## src/rtl/hc595_frame_decoder_if.sv

```systemverilog
// 74HC595 snoop bus: serial inputs from the display driver plus decoded display state.
// The master side drives SCK/SER/RCK and the slave side (decoder) drives the results.
interface hc595_frame_decoder_if;
    logic       sclk_in;
    logic       sdio_in;
    logic       rclk_in;
    logic [3:0] digit0_out;
    logic [3:0] digit1_out;
    logic [3:0] digit2_out;
    logic [3:0] digit3_out;
    logic [3:0] digit4_out;
    logic [3:0] digit5_out;
    logic [5:0] dp_out;
    logic       frame_done_out;
    logic       scan_done_out;
    logic [2:0] err_out;
    logic       stale_out;

    modport master (
        output sclk_in, sdio_in, rclk_in,
        input  digit0_out, digit1_out, digit2_out, digit3_out, digit4_out, digit5_out,
        input  dp_out, frame_done_out, scan_done_out, err_out, stale_out
    );

    modport slave (
        input  sclk_in, sdio_in, rclk_in,
        output digit0_out, digit1_out, digit2_out, digit3_out, digit4_out, digit5_out,
        output dp_out, frame_done_out, scan_done_out, err_out, stale_out
    );
endinterface

```

## src/rtl/hc595_frame_decoder.sv

```systemverilog
// Snoops a 74HC595 7-segment bus and decodes it into six digits.
// Results appear 2 cycles after a synced RCK edge; there is no backpressure, because the bus is observed only.
module hc595_frame_decoder #(
    parameter int TIMEOUT_CYCLES = 1200000,
    parameter int SYNC_STAGES    = 2
) (
    input logic                  clk_in,
    input logic                  rst_in,
    hc595_frame_decoder_if.slave bus
);
    localparam int IDLE_W = $clog2(TIMEOUT_CYCLES + 1);
    localparam int FILL_W = $clog2(SYNC_STAGES + 1);

    logic [SYNC_STAGES-1:0] sclk_sync_q, sclk_sync_d;
    logic [SYNC_STAGES-1:0] sdio_sync_q, sdio_sync_d;
    logic [SYNC_STAGES-1:0] rclk_sync_q, rclk_sync_d;
    logic [FILL_W-1:0]      fill_q, fill_d;
    logic [15:0]            sh_q, sh_d;
    logic [4:0]             bit_cnt_q, bit_cnt_d;
    logic                   pend_vld_q, pend_vld_d;
    logic                   pend_ferr_q, pend_ferr_d;
    logic [15:0]            pend_word_q, pend_word_d;
    logic [5:0][3:0]        digit_q, digit_d;
    logic [5:0]             dp_q, dp_d;
    logic [5:0]             valid_q, valid_d;
    logic                   frame_done_q, frame_done_d;
    logic                   scan_done_q, scan_done_d;
    logic [2:0]             err_q, err_d;
    logic [IDLE_W-1:0]      idle_q, idle_d;
    logic                   stale_q, stale_d;

    logic       armed, sclk_rise, rclk_rise;
    logic [4:0] cnt_inc, cnt_eval;
    logic [7:0] seg, sel;
    logic [2:0] pos;
    logic       sel_ok, seg_bad;
    logic [3:0] dec;
    logic [5:0] valid_nxt;

    always_comb begin
        sclk_sync_d  = {sclk_sync_q[SYNC_STAGES-2:0], bus.sclk_in};
        sdio_sync_d  = {sdio_sync_q[SYNC_STAGES-2:0], bus.sdio_in};
        rclk_sync_d  = {rclk_sync_q[SYNC_STAGES-2:0], bus.rclk_in};
        fill_d       = fill_q;
        sh_d         = sh_q;
        bit_cnt_d    = bit_cnt_q;
        pend_vld_d   = 1'b0;
        pend_ferr_d  = 1'b0;
        pend_word_d  = pend_word_q;
        digit_d      = digit_q;
        dp_d         = dp_q;
        valid_d      = valid_q;
        frame_done_d = 1'b0;
        scan_done_d  = 1'b0;
        err_d        = 3'b000;
        idle_d       = idle_q;
        valid_nxt    = valid_q;

        // Edges are masked until the synchronizers have refilled after reset.
        armed = (fill_q == FILL_W'(SYNC_STAGES));
        if (!armed) fill_d = fill_q + 1'b1;
        sclk_rise = armed && sclk_sync_q[SYNC_STAGES-2] && !sclk_sync_q[SYNC_STAGES-1];
        rclk_rise = armed && rclk_sync_q[SYNC_STAGES-2] && !rclk_sync_q[SYNC_STAGES-1];

        cnt_inc  = (bit_cnt_q == 5'd17) ? 5'd17 : bit_cnt_q + 5'd1;
        cnt_eval = sclk_rise ? cnt_inc : bit_cnt_q;
        if (sclk_rise) begin
            sh_d      = {sh_q[14:0], sdio_sync_q[SYNC_STAGES-1]};
            bit_cnt_d = cnt_inc;
        end
        if (rclk_rise) begin
            bit_cnt_d = 5'd0;
            if (cnt_eval == 5'd16) begin
                pend_vld_d  = 1'b1;
                pend_word_d = sh_d;
            end else begin
                pend_ferr_d = 1'b1;
            end
        end

        seg    = pend_word_q[15:8];
        sel    = pend_word_q[7:0];
        sel_ok = 1'b1;
        case (sel)
            8'hFE:   pos = 3'd0;
            8'hFD:   pos = 3'd1;
            8'hFB:   pos = 3'd2;
            8'hF7:   pos = 3'd3;
            8'hEF:   pos = 3'd4;
            8'hDF:   pos = 3'd5;
            default: begin pos = 3'd0; sel_ok = 1'b0; end
        endcase

        seg_bad = 1'b0;
        case (seg[6:0])
            7'h3F:   dec = 4'd0;
            7'h06:   dec = 4'd1;
            7'h5B:   dec = 4'd2;
            7'h4F:   dec = 4'd3;
            7'h66:   dec = 4'd4;
            7'h6D:   dec = 4'd5;
            7'h7D:   dec = 4'd6;
            7'h07:   dec = 4'd7;
            7'h7F:   dec = 4'd8;
            7'h6F:   dec = 4'd9;
            7'h00:   dec = 4'hF;
            default: begin dec = 4'hE; seg_bad = 1'b1; end
        endcase

        err_d[0] = pend_ferr_q;
        if (pend_vld_q) begin
            if (!sel_ok) begin
                err_d[1] = 1'b1;
            end else begin
                digit_d[pos] = dec;
                dp_d[pos]    = seg[7];
                err_d[2]     = seg_bad;
                frame_done_d = 1'b1;
                valid_nxt    = valid_q | (6'b000001 << pos);
                if (valid_nxt == 6'h3F) begin
                    scan_done_d = 1'b1;
                    valid_d     = 6'h00;
                end else begin
                    valid_d = valid_nxt;
                end
            end
        end

        // Only fully accepted frames count as activity.
        if (frame_done_d)                            idle_d = '0;
        else if (idle_q != IDLE_W'(TIMEOUT_CYCLES)) idle_d = idle_q + 1'b1;
        stale_d = !frame_done_d && (idle_d == IDLE_W'(TIMEOUT_CYCLES));
    end

    always_ff @(posedge clk_in) begin
        if (rst_in) begin
            sclk_sync_q  <= '0;
            sdio_sync_q  <= '0;
            rclk_sync_q  <= '0;
            fill_q       <= '0;
            sh_q         <= '0;
            bit_cnt_q    <= '0;
            pend_vld_q   <= 1'b0;
            pend_ferr_q  <= 1'b0;
            pend_word_q  <= '0;
            digit_q      <= {6{4'hF}};
            dp_q         <= '0;
            valid_q      <= '0;
            frame_done_q <= 1'b0;
            scan_done_q  <= 1'b0;
            err_q        <= '0;
            idle_q       <= '0;
            stale_q      <= 1'b0;
        end else begin
            sclk_sync_q  <= sclk_sync_d;
            sdio_sync_q  <= sdio_sync_d;
            rclk_sync_q  <= rclk_sync_d;
            fill_q       <= fill_d;
            sh_q         <= sh_d;
            bit_cnt_q    <= bit_cnt_d;
            pend_vld_q   <= pend_vld_d;
            pend_ferr_q  <= pend_ferr_d;
            pend_word_q  <= pend_word_d;
            digit_q      <= digit_d;
            dp_q         <= dp_d;
            valid_q      <= valid_d;
            frame_done_q <= frame_done_d;
            scan_done_q  <= scan_done_d;
            err_q        <= err_d;
            idle_q       <= idle_d;
            stale_q      <= stale_d;
        end
    end

    assign bus.digit0_out     = digit_q[0];
    assign bus.digit1_out     = digit_q[1];
    assign bus.digit2_out     = digit_q[2];
    assign bus.digit3_out     = digit_q[3];
    assign bus.digit4_out     = digit_q[4];
    assign bus.digit5_out     = digit_q[5];
    assign bus.dp_out         = dp_q;
    assign bus.frame_done_out = frame_done_q;
    assign bus.scan_done_out  = scan_done_q;
    assign bus.err_out        = err_q;
    assign bus.stale_out      = stale_q;
endmodule

```

## src/flat_wrapper.sv

```systemverilog
// flat-port wrapper written by rule: the top's interface ports become plain ports
module hc595_frame_decoder_flat 
#(
    parameter int TIMEOUT_CYCLES = 1200000,
    parameter int SYNC_STAGES    = 2
)
  (clk_in, rst_in, bus_sclk_in, bus_sdio_in, bus_rclk_in, bus_digit0_out, bus_digit1_out, bus_digit2_out, bus_digit3_out, bus_digit4_out, bus_digit5_out, bus_dp_out, bus_frame_done_out, bus_scan_done_out, bus_err_out, bus_stale_out);
  hc595_frame_decoder_if bus_i ();
  input logic clk_in;
  input logic rst_in;
  input wire logic [$bits(bus_i.sclk_in)-1:0] bus_sclk_in;
  input wire logic [$bits(bus_i.sdio_in)-1:0] bus_sdio_in;
  input wire logic [$bits(bus_i.rclk_in)-1:0] bus_rclk_in;
  output wire logic [$bits(bus_i.digit0_out)-1:0] bus_digit0_out;
  output wire logic [$bits(bus_i.digit1_out)-1:0] bus_digit1_out;
  output wire logic [$bits(bus_i.digit2_out)-1:0] bus_digit2_out;
  output wire logic [$bits(bus_i.digit3_out)-1:0] bus_digit3_out;
  output wire logic [$bits(bus_i.digit4_out)-1:0] bus_digit4_out;
  output wire logic [$bits(bus_i.digit5_out)-1:0] bus_digit5_out;
  output wire logic [$bits(bus_i.dp_out)-1:0] bus_dp_out;
  output wire logic [$bits(bus_i.frame_done_out)-1:0] bus_frame_done_out;
  output wire logic [$bits(bus_i.scan_done_out)-1:0] bus_scan_done_out;
  output wire logic [$bits(bus_i.err_out)-1:0] bus_err_out;
  output wire logic [$bits(bus_i.stale_out)-1:0] bus_stale_out;
  assign bus_i.sclk_in = bus_sclk_in;
  assign bus_i.sdio_in = bus_sdio_in;
  assign bus_i.rclk_in = bus_rclk_in;
  assign bus_digit0_out = bus_i.digit0_out;
  assign bus_digit1_out = bus_i.digit1_out;
  assign bus_digit2_out = bus_i.digit2_out;
  assign bus_digit3_out = bus_i.digit3_out;
  assign bus_digit4_out = bus_i.digit4_out;
  assign bus_digit5_out = bus_i.digit5_out;
  assign bus_dp_out = bus_i.dp_out;
  assign bus_frame_done_out = bus_i.frame_done_out;
  assign bus_scan_done_out = bus_i.scan_done_out;
  assign bus_err_out = bus_i.err_out;
  assign bus_stale_out = bus_i.stale_out;
  hc595_frame_decoder #(.TIMEOUT_CYCLES(TIMEOUT_CYCLES), .SYNC_STAGES(SYNC_STAGES)) u_core (.clk_in(clk_in), .rst_in(rst_in), .bus(bus_i));
endmodule
```

## config.mk

```make
export PLATFORM = ihp-sg13g2
export DESIGN_NAME = hc595_frame_decoder_flat
export DESIGN_NICKNAME = d
export VERILOG_FILES = /design/src/rtl/hc595_frame_decoder_if.sv /design/src/rtl/hc595_frame_decoder.sv /design/src/flat_wrapper.sv
export SDC_FILE = /design/constraint.sdc
export NUM_CORES = 1
export LEC_CHECK = 0
export BUFFER_PORTS_ARGS = -buffer_cell sg13g2_buf_4
export CORE_AREA = 20 20 154 157
export CTS_CLUSTER_SIZE = 6
export DETAILED_ROUTE_END_ITERATION = 8
export DIE_AREA = 0 0 174 177
export PLACE_DENSITY = 0.8
export SYNTH_ARGS = -nofsm -noshare
export SYNTH_HDL_FRONTEND = slang
export SYNTH_SLANG_ARGS = --single-unit
```

## constraint.sdc

```tcl
create_clock -name clk_in -period 2.3 [get_ports clk_in]
set_input_delay 0.46 -clock clk_in [delete_from_list [all_inputs] [get_ports clk_in]]
set_output_delay 0.46 -clock clk_in [all_outputs]
set_load 0.03 [all_outputs]
```

## Word level (Yosys, flattened, before mapping)

Index checks and enable logic that the tools add are counted.

| operators by class | value |
|---|---|
| $add $sub $neg | 3 |
| $lt $le $gt $ge | 2 |
| eq/ne operators | 22 |
| shift operators | 1 |
| multiplexer cells | 22 |
| bitwise operators | 4 |
| reductions and logical operators | 18 |

Operators by type and width:

| cell | number |
|---|---|
| equality test 7 bit, second input constant | 7 |
| equality test 8 bit, second input constant | 6 |
| one-hot mux 4 bit (11 select lines) | 1 |
| 2-to-1 mux 21 bit | 2 |
| bitwise mux 24 bit | 1 |
| adder 21 x 1 -> 21 bit, second input constant | 1 |
| equality test 21 bit, second input constant | 1 |
| inequality test 21 bit, second input constant | 1 |
| 2-to-1 mux 16 bit | 1 |
| one-hot mux 3 bit (5 select lines) | 1 |
| equality test 7 x 3 -> 1 bit, second input constant | 2 |
| demux 4 bit (select 3 bit) | 1 |
| OR reduction 11 bit | 1 |
| equality test 5 bit, second input constant | 2 |
| 2-to-1 mux 5 bit | 2 |
| 2-to-1 mux 1 bit | 9 |
| equality test 7 x 6 -> 1 bit, second input constant | 1 |
| zero test 7 bit | 1 |
| bitwise mux 6 bit | 1 |
| equality test 6 bit, second input constant | 1 |
| logical AND 1 bit | 6 |
| 2-to-1 mux 6 bit | 1 |
| OR 6 bit | 1 |
| OR reduction 2 bit | 3 |
| other kinds (13) | 18 |

| word-level totals | value |
|---|---|
| register bits | 110 |
| input port bits | 5 |
| output and inout bits | 36 |
| logic and storage cells | 96 |

## Depth between registers and ports, before layout

Gate-level depths: netlist (run 1).

| depth | value |
|---|---|
| word-level depth | 8 |
| depth in mapped cells | 10 |
| depth with buffers taken out | 6 |

## Worst setup path after synthesis (run 1)

Ideal clock, no wire load.

| timing path | value |
|---|---|
| path type | flip-flop to flip-flop |
| from | register u_core.idle_q[0] |
| to | register u_core.stale_q (netlist: u_core.bus.stale_out) |
| setup time | 0.138 ns |
| data arrival time | 1.276 ns |
| data required time | 2.162 ns |
| slack | 0.886 ns |
| stages on the path, launching flop included | 10 |
| buffers on the path | 3 |
| period minus slack after synthesis | 1.414 ns |
| cells stage by stage | dfrbpq_1 -> buf_8 -> and4_1 -> buf_2 -> and4_1 -> and4_1 -> buf_2 -> nand4_1 -> xor2_1 -> nor4_1 |

| on the way | value |
|---|---|
| longest elaborated chain between the ends | 5 |
| elaborated cells between the ends (all ways) | 6 |
| classes of those cells | add/sub (1); eq/ne (2); mux (2); reduce/logical (1) |

RTL lines:

| element | line | text |
|---|---|---|
| start, declared | hc595_frame_decoder.sv:29 | `logic [IDLE_W-1:0] idle_q, idle_d;` |
| start signal, assigned | hc595_frame_decoder.sv:170 | `idle_q <= idle_d;` |
| adder 21 x 1 -> 21 bit / inequality test 21 bit (equally long branches) | hc595_frame_decoder.sv:131 | `else if (idle_q != IDLE_W'(TIMEOUT_CYCLES)) idle_d = idle_q + 1'b1;` |
| 2-to-1 mux 21 bit (*) | hc595_frame_decoder.sv:131 |  |
| 2-to-1 mux 21 bit (*) | hc595_frame_decoder.sv:130 | `if (frame_done_d) idle_d = '0;` |
| equality test 21 bit (*) | hc595_frame_decoder.sv:132 | `stale_d = !frame_done_d && (idle_d == IDLE_W'(TIMEOUT_CYCLES));` |
| logical AND 1 bit (*) | hc595_frame_decoder.sv:132 |  |
| end signal, assigned | hc595_frame_decoder.sv:171 | `stale_q <= stale_d;` |
| end, declared | hc595_frame_decoder.sv:30 | `logic stale_q, stale_d;` |

Mark *: on every way between the ends. The rest lies on a longest branch, timed or not.
A chain may end at the register's enable or synchronous reset.

## Worst setup path in the final report (run 1)

| timing path | value |
|---|---|
| from | register u_core.pend_word_q[4] |
| to | register u_core.stale_q (netlist: u_core.bus.stale_out) |

| on the way | value |
|---|---|
| longest elaborated chain between the ends | 8 |
| elaborated cells between the ends (all ways) | 14 |
| classes of those cells | eq/ne (7); mux (4); reduce/logical (3) |

RTL lines:

| element | line | text |
|---|---|---|
| start, declared | hc595_frame_decoder.sv:22 | `logic [15:0] pend_word_q, pend_word_d;` |
| start signal, assigned | hc595_frame_decoder.sv:163 | `pend_word_q <= pend_word_d;` |
| equality test 8 bit | hc595_frame_decoder.sv:84 | `case (sel)` |
| OR reduction 6 bit (no source line) (*) | n/a |  |
| 2-to-1 mux 1 bit (*) | hc595_frame_decoder.sv:84 |  |
| 2-to-1 mux 1 bit (*) | hc595_frame_decoder.sv:112 | `if (!sel_ok) begin` |
| 2-to-1 mux 1 bit (*) | hc595_frame_decoder.sv:111 | `if (pend_vld_q) begin` |
| 2-to-1 mux 21 bit | hc595_frame_decoder.sv:130 |  |
| equality test 21 bit | hc595_frame_decoder.sv:132 |  |
| logical AND 1 bit (*) | hc595_frame_decoder.sv:132 |  |

Marked as above.

==> out/qor.csv, run 1 <==
stage;metric;value;unit
clocking;CTS Hold Bufs;0;
worst_setup_path;CP startpoint kind;flip-flop;
pwr;clock network power share;26.8;%
logic_synthesis;synthesized area per cell;17.5;µm²
pwr;sequential power share;71.1;%
finish;ratio of cells with drive above 1 in the final layout;8.57;%
sta;final setup violation count;0;
sta;max-fanout violation count;1;
route;Routed Antenna Nets;0;
clocking;clock latency on the worst-skew pair;340;ps
status;violated checks;max-fanout violations;
job;max cap viols;0;
grt;grt ovf;0;
place;placed cell area;10900;µm²
sta;Slew headroom;80.9;%
worst_hold_path;Hold Crit Class;reg2reg;
die;Initial Util;54.8;%
sta;fmax;0.606;GHz
worst_setup_path;Critical Path Max Stage Delay;340;ps
pwr;Pwr Density;319;nW/µm²
grt;largest net degree at the start of global routing;17;
sta;final hold violations;0;
route;Remaining DRCs;0;
worst_setup_path;Worst Path Required;2510;ps
pwr;Net Sw Frac;13.8;%
sta;Worst Tran Pin Value;478;ps
status;status;finished, violations left;
route;Initial DRC Count;231;
finish;Nets;717;
logic_synthesis;Yosys reg bits;110;
place;Final HPWL DP;12000;µm
sta;setup TNS;0;ps
sta;Final WS setup;650;ps
worst_setup_path;Crit. End Element;flip-flop;
die;Die W;174;µm
finish;fin area;11300;µm²
grt;initial antenna violation count;0;
clocking;clock buffer count from CTS;17;
die;Core Region;17700;µm²
finish;commonest cells after routing, fill and taps aside;dfrbpq_1 (110), tiehi (110), a21oi_1 (58);
sta;final worst path period share;71.7;%
finish;Layout Utilization;63.8;%
finish;Reg area;5390;µm²
logic_synthesis;Synth warnings;1;
worst_setup_path;CP max stage cell;nand4_1;
sta;Clock Skews;5.75;ps
place;Cells after DPL;693;
grt;first-pass GRT wire length;24800;µm
logic_synthesis;synthesized instance count;554;
clocking;CTS sink cnt;110;
worst_setup_path;WP data arrival;1860;ps
die;Tapcell Cnt;0;
clocking;PostCTS Resize Cnt;0;
finish;Syn-to-layout area delta;16.3;%
grt;Overall Global Routing Usage;6.92;%
place;pre-CTS setup slack;686;ps
sta;RSZ-0062 raised after global routing;false;
sta;Final Max Tran Viols;0;
die;Die Y;177;µm
pwr;worst vdd ir;6.09;mV
place;Final GP Congestion;0.491;
die;row count;35;
clocking;Clock Path Buffers;2;
clocking;CTS tree;built;
logic_synthesis;sequential-to-total area share from yosys stat;55.7;%
die;die area;30800;µm²
logic_synthesis;count of cell types in the netlist;32;
worst_setup_path;crit-path leading delay family;simple AND/OR/NAND/NOR gates;
route;WL final;15400;µm
worst_setup_path;Critical Path, Cell by Cell;nand4_1 -> nor4_1 -> nor2_2 -> and2_1 -> nand2b_1 -> buf_1 -> buf_1 -> nor4_1;
logic_synthesis;top_reg_cell synth;dfrbpq_1;
place;# port buffers;40;
die;io pins;41;
finish;Final Non-Filler Cells;712;
clocking;Root Driver;buf_4;
finish;Antenna diodes;0;
logic_synthesis;Cell Area, Synth;9680;µm²
worst_setup_path;Worst Path Max Fanout;8;
pwr;leakage dissipation;451;nW
clocking;htree depth;4;
route;vias per cell;5.70;
route;Avg WL per Cell;21.6;µm
pwr;Int Pwr;3.09;mW
route;Pre-antenna DRT Iters;4;
pwr;switching pwr;0.496;mW
finish;Fillers;873;
clocking;post-CTS setup buffer count;0;
sta;min Tclk post-route;1650;ps
route;total number of vias;4057;
worst_setup_path;Setup CP Type;reg2reg;
finish;area of the multi-input gates;3780;µm²
pwr;part of the power in combinational logic;2.1;%
clocking;Worst-path clk slew;40;ps
grt;number of global-route vias before repair;3954;
worst_setup_path;CP bufs+invs;2;
-- synthesized netlist by cell type (10+ instances only) --
library cell	number	area, µm²
inv_1	11	59.9
nand2b_1	20	181
nor2b_1	26	236
nand3_1	15	136
xor2_1	17	247
nor2_1	55	399
a21oi_1	58	526
nand2_1	57	414
nor4_1	10	109
buf_2	13	118
and2_1	13	118
dfrbpq_1	110	5390
buf_1	24	174
mux2_1	17	308
nor3_1	43	390
-- cell families (layout without fill, tap and decap cells) --
| kind of cell | Yosys count | in the layout | share of synthesized area, % |
|---|---|---|---|
| and+or+nand+nor | 273 | 273 | 25.1 |
| DFF | 110 | 110 | 55.7 |
| AOI/OAI and AO/OA | 72 | 72 | 6.94 |
| buffers and inverters | 55 | 104 | 5.16 |
| xor gates and xnor gates | 26 | 26 | 3.90 |
| muxes | 17 | 17 | 3.19 |
| other | 1 | 110 | 0.0750 |
-- layout make-up --
type / instances / share of cell area, %
sequential: 110 / 47.9
clock inverter: 2 / 0.0967
tie: 110 / 7.09
timing repair buffer: 74 / 7.35
inverter: 11 / 0.532
multi-input combinational: 388 / 33.6
clock buffer: 17 / 3.48
-- flip-flops by register name, summed over array words and instances, names as in the netlist, 5 cells and up --
name                count
u_core.bit_cnt_q        5
u_core.bus.dp_out       6
u_core.sh_q            16
u_core.idle_q          21
u_core.pend_word_q     16
u_core.valid_q          6
-- layer usage --
metal | vias up | track usage, % | wire length (µm)
Metal1 | 2159 | - | -
Metal2 | 1785 | 20.1 | 9010
Metal3 | 111 | 9.02 | 5810
Metal4 | 2 | 0 | 530
Metal5 | - | 0 | 16
-- power groups by stage --
stage                     Clock (mW)  Combinational [mW]  Sequential, mW
after floorplan                    0              0.0583            2.58
after detailed placement           0              0.0708            2.58
after global routing            1.05              0.0846            2.55
after global placement             0              0.0695            2.58
after CTS                      0.987              0.0713            2.55
final                          0.962              0.0745            2.55
-- metrics by stage --
step | hold slack, ps | total power [mW]
final | 263 | 3.59
after global routing | 239 | 3.68
after CTS | 254 | 3.61
after detailed placement | 254 | 2.65
after global placement | 252 | 2.65
after floorplan | 246 | 2.64
-- worst paths after layout --
check | start | endpoint | slack, ps | cells after the start
worst max-delay path | u_core.pend_word_q[4]$_SDFFE_PP0P_ | u_core.bus.stale_out$_SDFF_PP0_ | 650 | 8
worst min-delay path | u_core.sdio_sync_q[0]$_SDFF_PP0_ | u_core.sdio_sync_q[1]$_SDFF_PP0_ | 260 | 1
worst max register to register | u_core.pend_word_q[4]$_SDFFE_PP0P_ | u_core.bus.stale_out$_SDFF_PP0_ | 650 | 8
worst min register to register | u_core.sdio_sync_q[0]$_SDFF_PP0_ | u_core.sdio_sync_q[1]$_SDFF_PP0_ | 260 | 1
No activity file was read; power rests on OpenSTA's default activity.
==> inputs of run 2 (changes only) <==
==> constraint.sdc (replaced) <==
create_clock -name clk_in -period 1.6 [get_ports clk_in]
set_input_delay 0.32 -clock clk_in [delete_from_list [all_inputs] [get_ports clk_in]]
set_output_delay 0.32 -clock clk_in [all_outputs]
set_load 0.03 [all_outputs]
==> out/qor.csv, run 2 (synthesis gave the netlist of run 1 again) <==
stage;metric;value;unit
worst_setup_path;Reg2Reg Depth;6;
route;vias per cell;5.63;
sta;final worst path period share;90.1;%
worst_setup_path;crit-path leading delay family;simple AND/OR/NAND/NOR gates;
sta;final hold violations;0;
pwr;Pwr Density;454;nW/µm²
clocking;Root Driver;buf_4;
status;status;finished, violations left;
sta;min Tclk post-route;1440;ps
grt;first-pass GRT wire length;24600;µm
finish;ratio of cells with drive above 1 in the final layout;9.00;%
sta;Final Max Tran Viols;0;
worst_setup_path;CP bufs+invs;0;
sta;max-fanout violation count;1;
die;row count;35;
worst_hold_path;Hold Crit Class;in2reg;
die;Core Region;17700;µm²
route;Avg WL per Cell;21.0;µm
route;Initial DRC Count;238;
clocking;Worst-path clk slew;40;ps
die;Die Y;177;µm
place;Final GP Congestion;0.493;
route;Routed Antenna Nets;0;
pwr;Tot Pwr;5.16;mW
worst_setup_path;Most common cell on crit path;and4_1;
finish;max reg flops;21;
die;Die W;174;µm
sta;Worst Tran Pin Value;329;ps
pwr;Int Pwr;4.45;mW
sta;Clock Skews;5.08;ps
pwr;sequential power share;71.2;%
finish;Antenna diodes;0;
place;# port buffers;40;
sta;final setup violation count;0;
route;Pre-antenna DRT Iters;5;
finish;Nets;727;
clocking;CTS sink cnt;110;
die;io pins;41;
sta;Slew headroom;86.9;%
die;die area;30800;µm²
grt;Overall Global Routing Usage;6.82;%
pwr;part of the power in combinational logic;2.1;%
clocking;clock latency on the worst-skew pair;340;ps
finish;Reg with most FFs;u_core.idle_q;
finish;Largest regs;u_core.idle_q x21, u_core.pend_word_q x16, u_core.sh_q x16;
sta;setup TNS;0;ps
route;Remaining DRCs;0;
worst_setup_path;CP startpoint kind;flip-flop;
finish;Syn-to-layout area delta;17.3;%
clocking;clock buffer count from CTS;17;
worst_setup_path;CP max stage cell;dfrbpq_1;
worst_setup_path;Setup CP Type;reg2reg;
die;Initial Util;54.8;%
worst_hold_path;Hold Path Stages;2;
route;total number of vias;4063;
pwr;clock network power share;26.8;%
worst_setup_path;Worst path depth;6;
clocking;htree depth;4;
place;Final HPWL DP;11800;µm
die;Tapcell Cnt;0;
pwr;switching pwr;0.710;mW
pwr;worst vdd ir;5.58;mV
sta;RSZ-0062 raised after global routing;false;
worst_setup_path;Worst Path Required;1800;ps
pwr;Net Sw Frac;13.8;%
grt;largest net degree at the start of global routing;17;
pwr;leakage dissipation;445;nW
status;violated checks;max-fanout violations;
clocking;Clock Path Buffers;2;
route;WL final;15200;µm
worst_setup_path;Worst Path Max Fanout;6;
worst_setup_path;WP data arrival;1640;ps
grt;initial antenna violation count;0;
grt;number of global-route vias before repair;3970;
grt;grt ovf;0;
worst_setup_path;Critical Path, Cell by Cell;and4_2 -> and4_1 -> and4_1 -> nand4_1 -> xor2_1 -> nor4_1;
finish;Fillers;879;
clocking;CTS tree;built;
sta;fmax;0.694;GHz
finish;commonest cells after routing, fill and taps aside;dfrbpq_1 (110), tiehi (110), a21oi_1 (58);
worst_setup_path;Crit. End Element;flip-flop;
worst_setup_path;Critical Path Max Stage Delay;240;ps
job;max cap viols;0;
==> run 2: stage by stage <==
step                      std cells  setup WS [ps]  hold slack (ps)  instance area (µm²)  util, %
after global routing            722           5.76             94.1                11300     64.3
final                           722            158              129                11300     64.3
after floorplan                 663            186              246                10500        -
after detailed placement        699           33.5              261                10900     61.8
after global placement          699            121              249                10900     61.8
after CTS                       718           21.8              114                11300     64.0
==> run 2: repair_timing <==
item / 4_1_cts / 5_1_grt
hold buffers: 0 / 0
gates resized for setup: 0 / 3
setup buffers: 0 / 4
setup endpoints to repair: 0 / 17
==> run 2: layer usage <==
layer	track usage (%)	routed length, µm	vias to the layer above
Metal4	0.0299	381	0
Metal2	19.1	8920	1807
Metal3	9.41	5890	81
Metal5	0	0	-
Metal1	-	-	2175
==> run 2: path summary, 6_finish.rpt <==
path / start / slack [ps] / to
min: bus_sclk_in / 130 / u_core.sclk_sync_q[0]$_SDFF_PP0_
min reg2reg: u_core.sdio_sync_q[0]$_SDFF_PP0_ / 270 / u_core.sdio_sync_q[1]$_SDFF_PP0_
max: u_core.idle_q[0]$_SDFF_PP0_ / 160 / u_core.bus.stale_out$_SDFF_PP0_
max reg2reg: u_core.idle_q[0]$_SDFF_PP0_ / 160 / u_core.bus.stale_out$_SDFF_PP0_
==> run 2: layout make-up <==
| cell class | count | area, µm² | area share [%] |
|---|---|---|---|
| clock buffers | 17 | 392 | 3.45 |
| clock inverters | 2 | 10.9 | 0.0959 |
| inverters | 11 | 59.9 | 0.528 |
| multi-input cells | 388 | 3800 | 33.5 |
| flip-flops and latches | 110 | 5390 | 47.5 |
| tie cells | 110 | 798 | 7.03 |
| repair buffers | 84 | 902 | 7.95 |
==> run 2: power by group through the flow <==
| stage | Combinational, mW | Clock (mW) | Sequential, mW |
|---|---|---|---|
| after floorplan | 0.0838 | 0 | 3.71 |
| after global placement | 0.100 | 0 | 3.71 |
| after detailed placement | 0.103 | 0 | 3.71 |
| after CTS | 0.103 | 1.42 | 3.67 |
| after global routing | 0.122 | 1.52 | 3.67 |
| final | 0.108 | 1.38 | 3.67 |
==> run 2: worst reg2reg max path, stage by stage, from the launching register on <==
cell and delay [ps]:
dfrbpq_1 240, and4_2 220, and4_1 210, and4_1 220
nand4_1 150, xor2_1 130, nor4_1 140
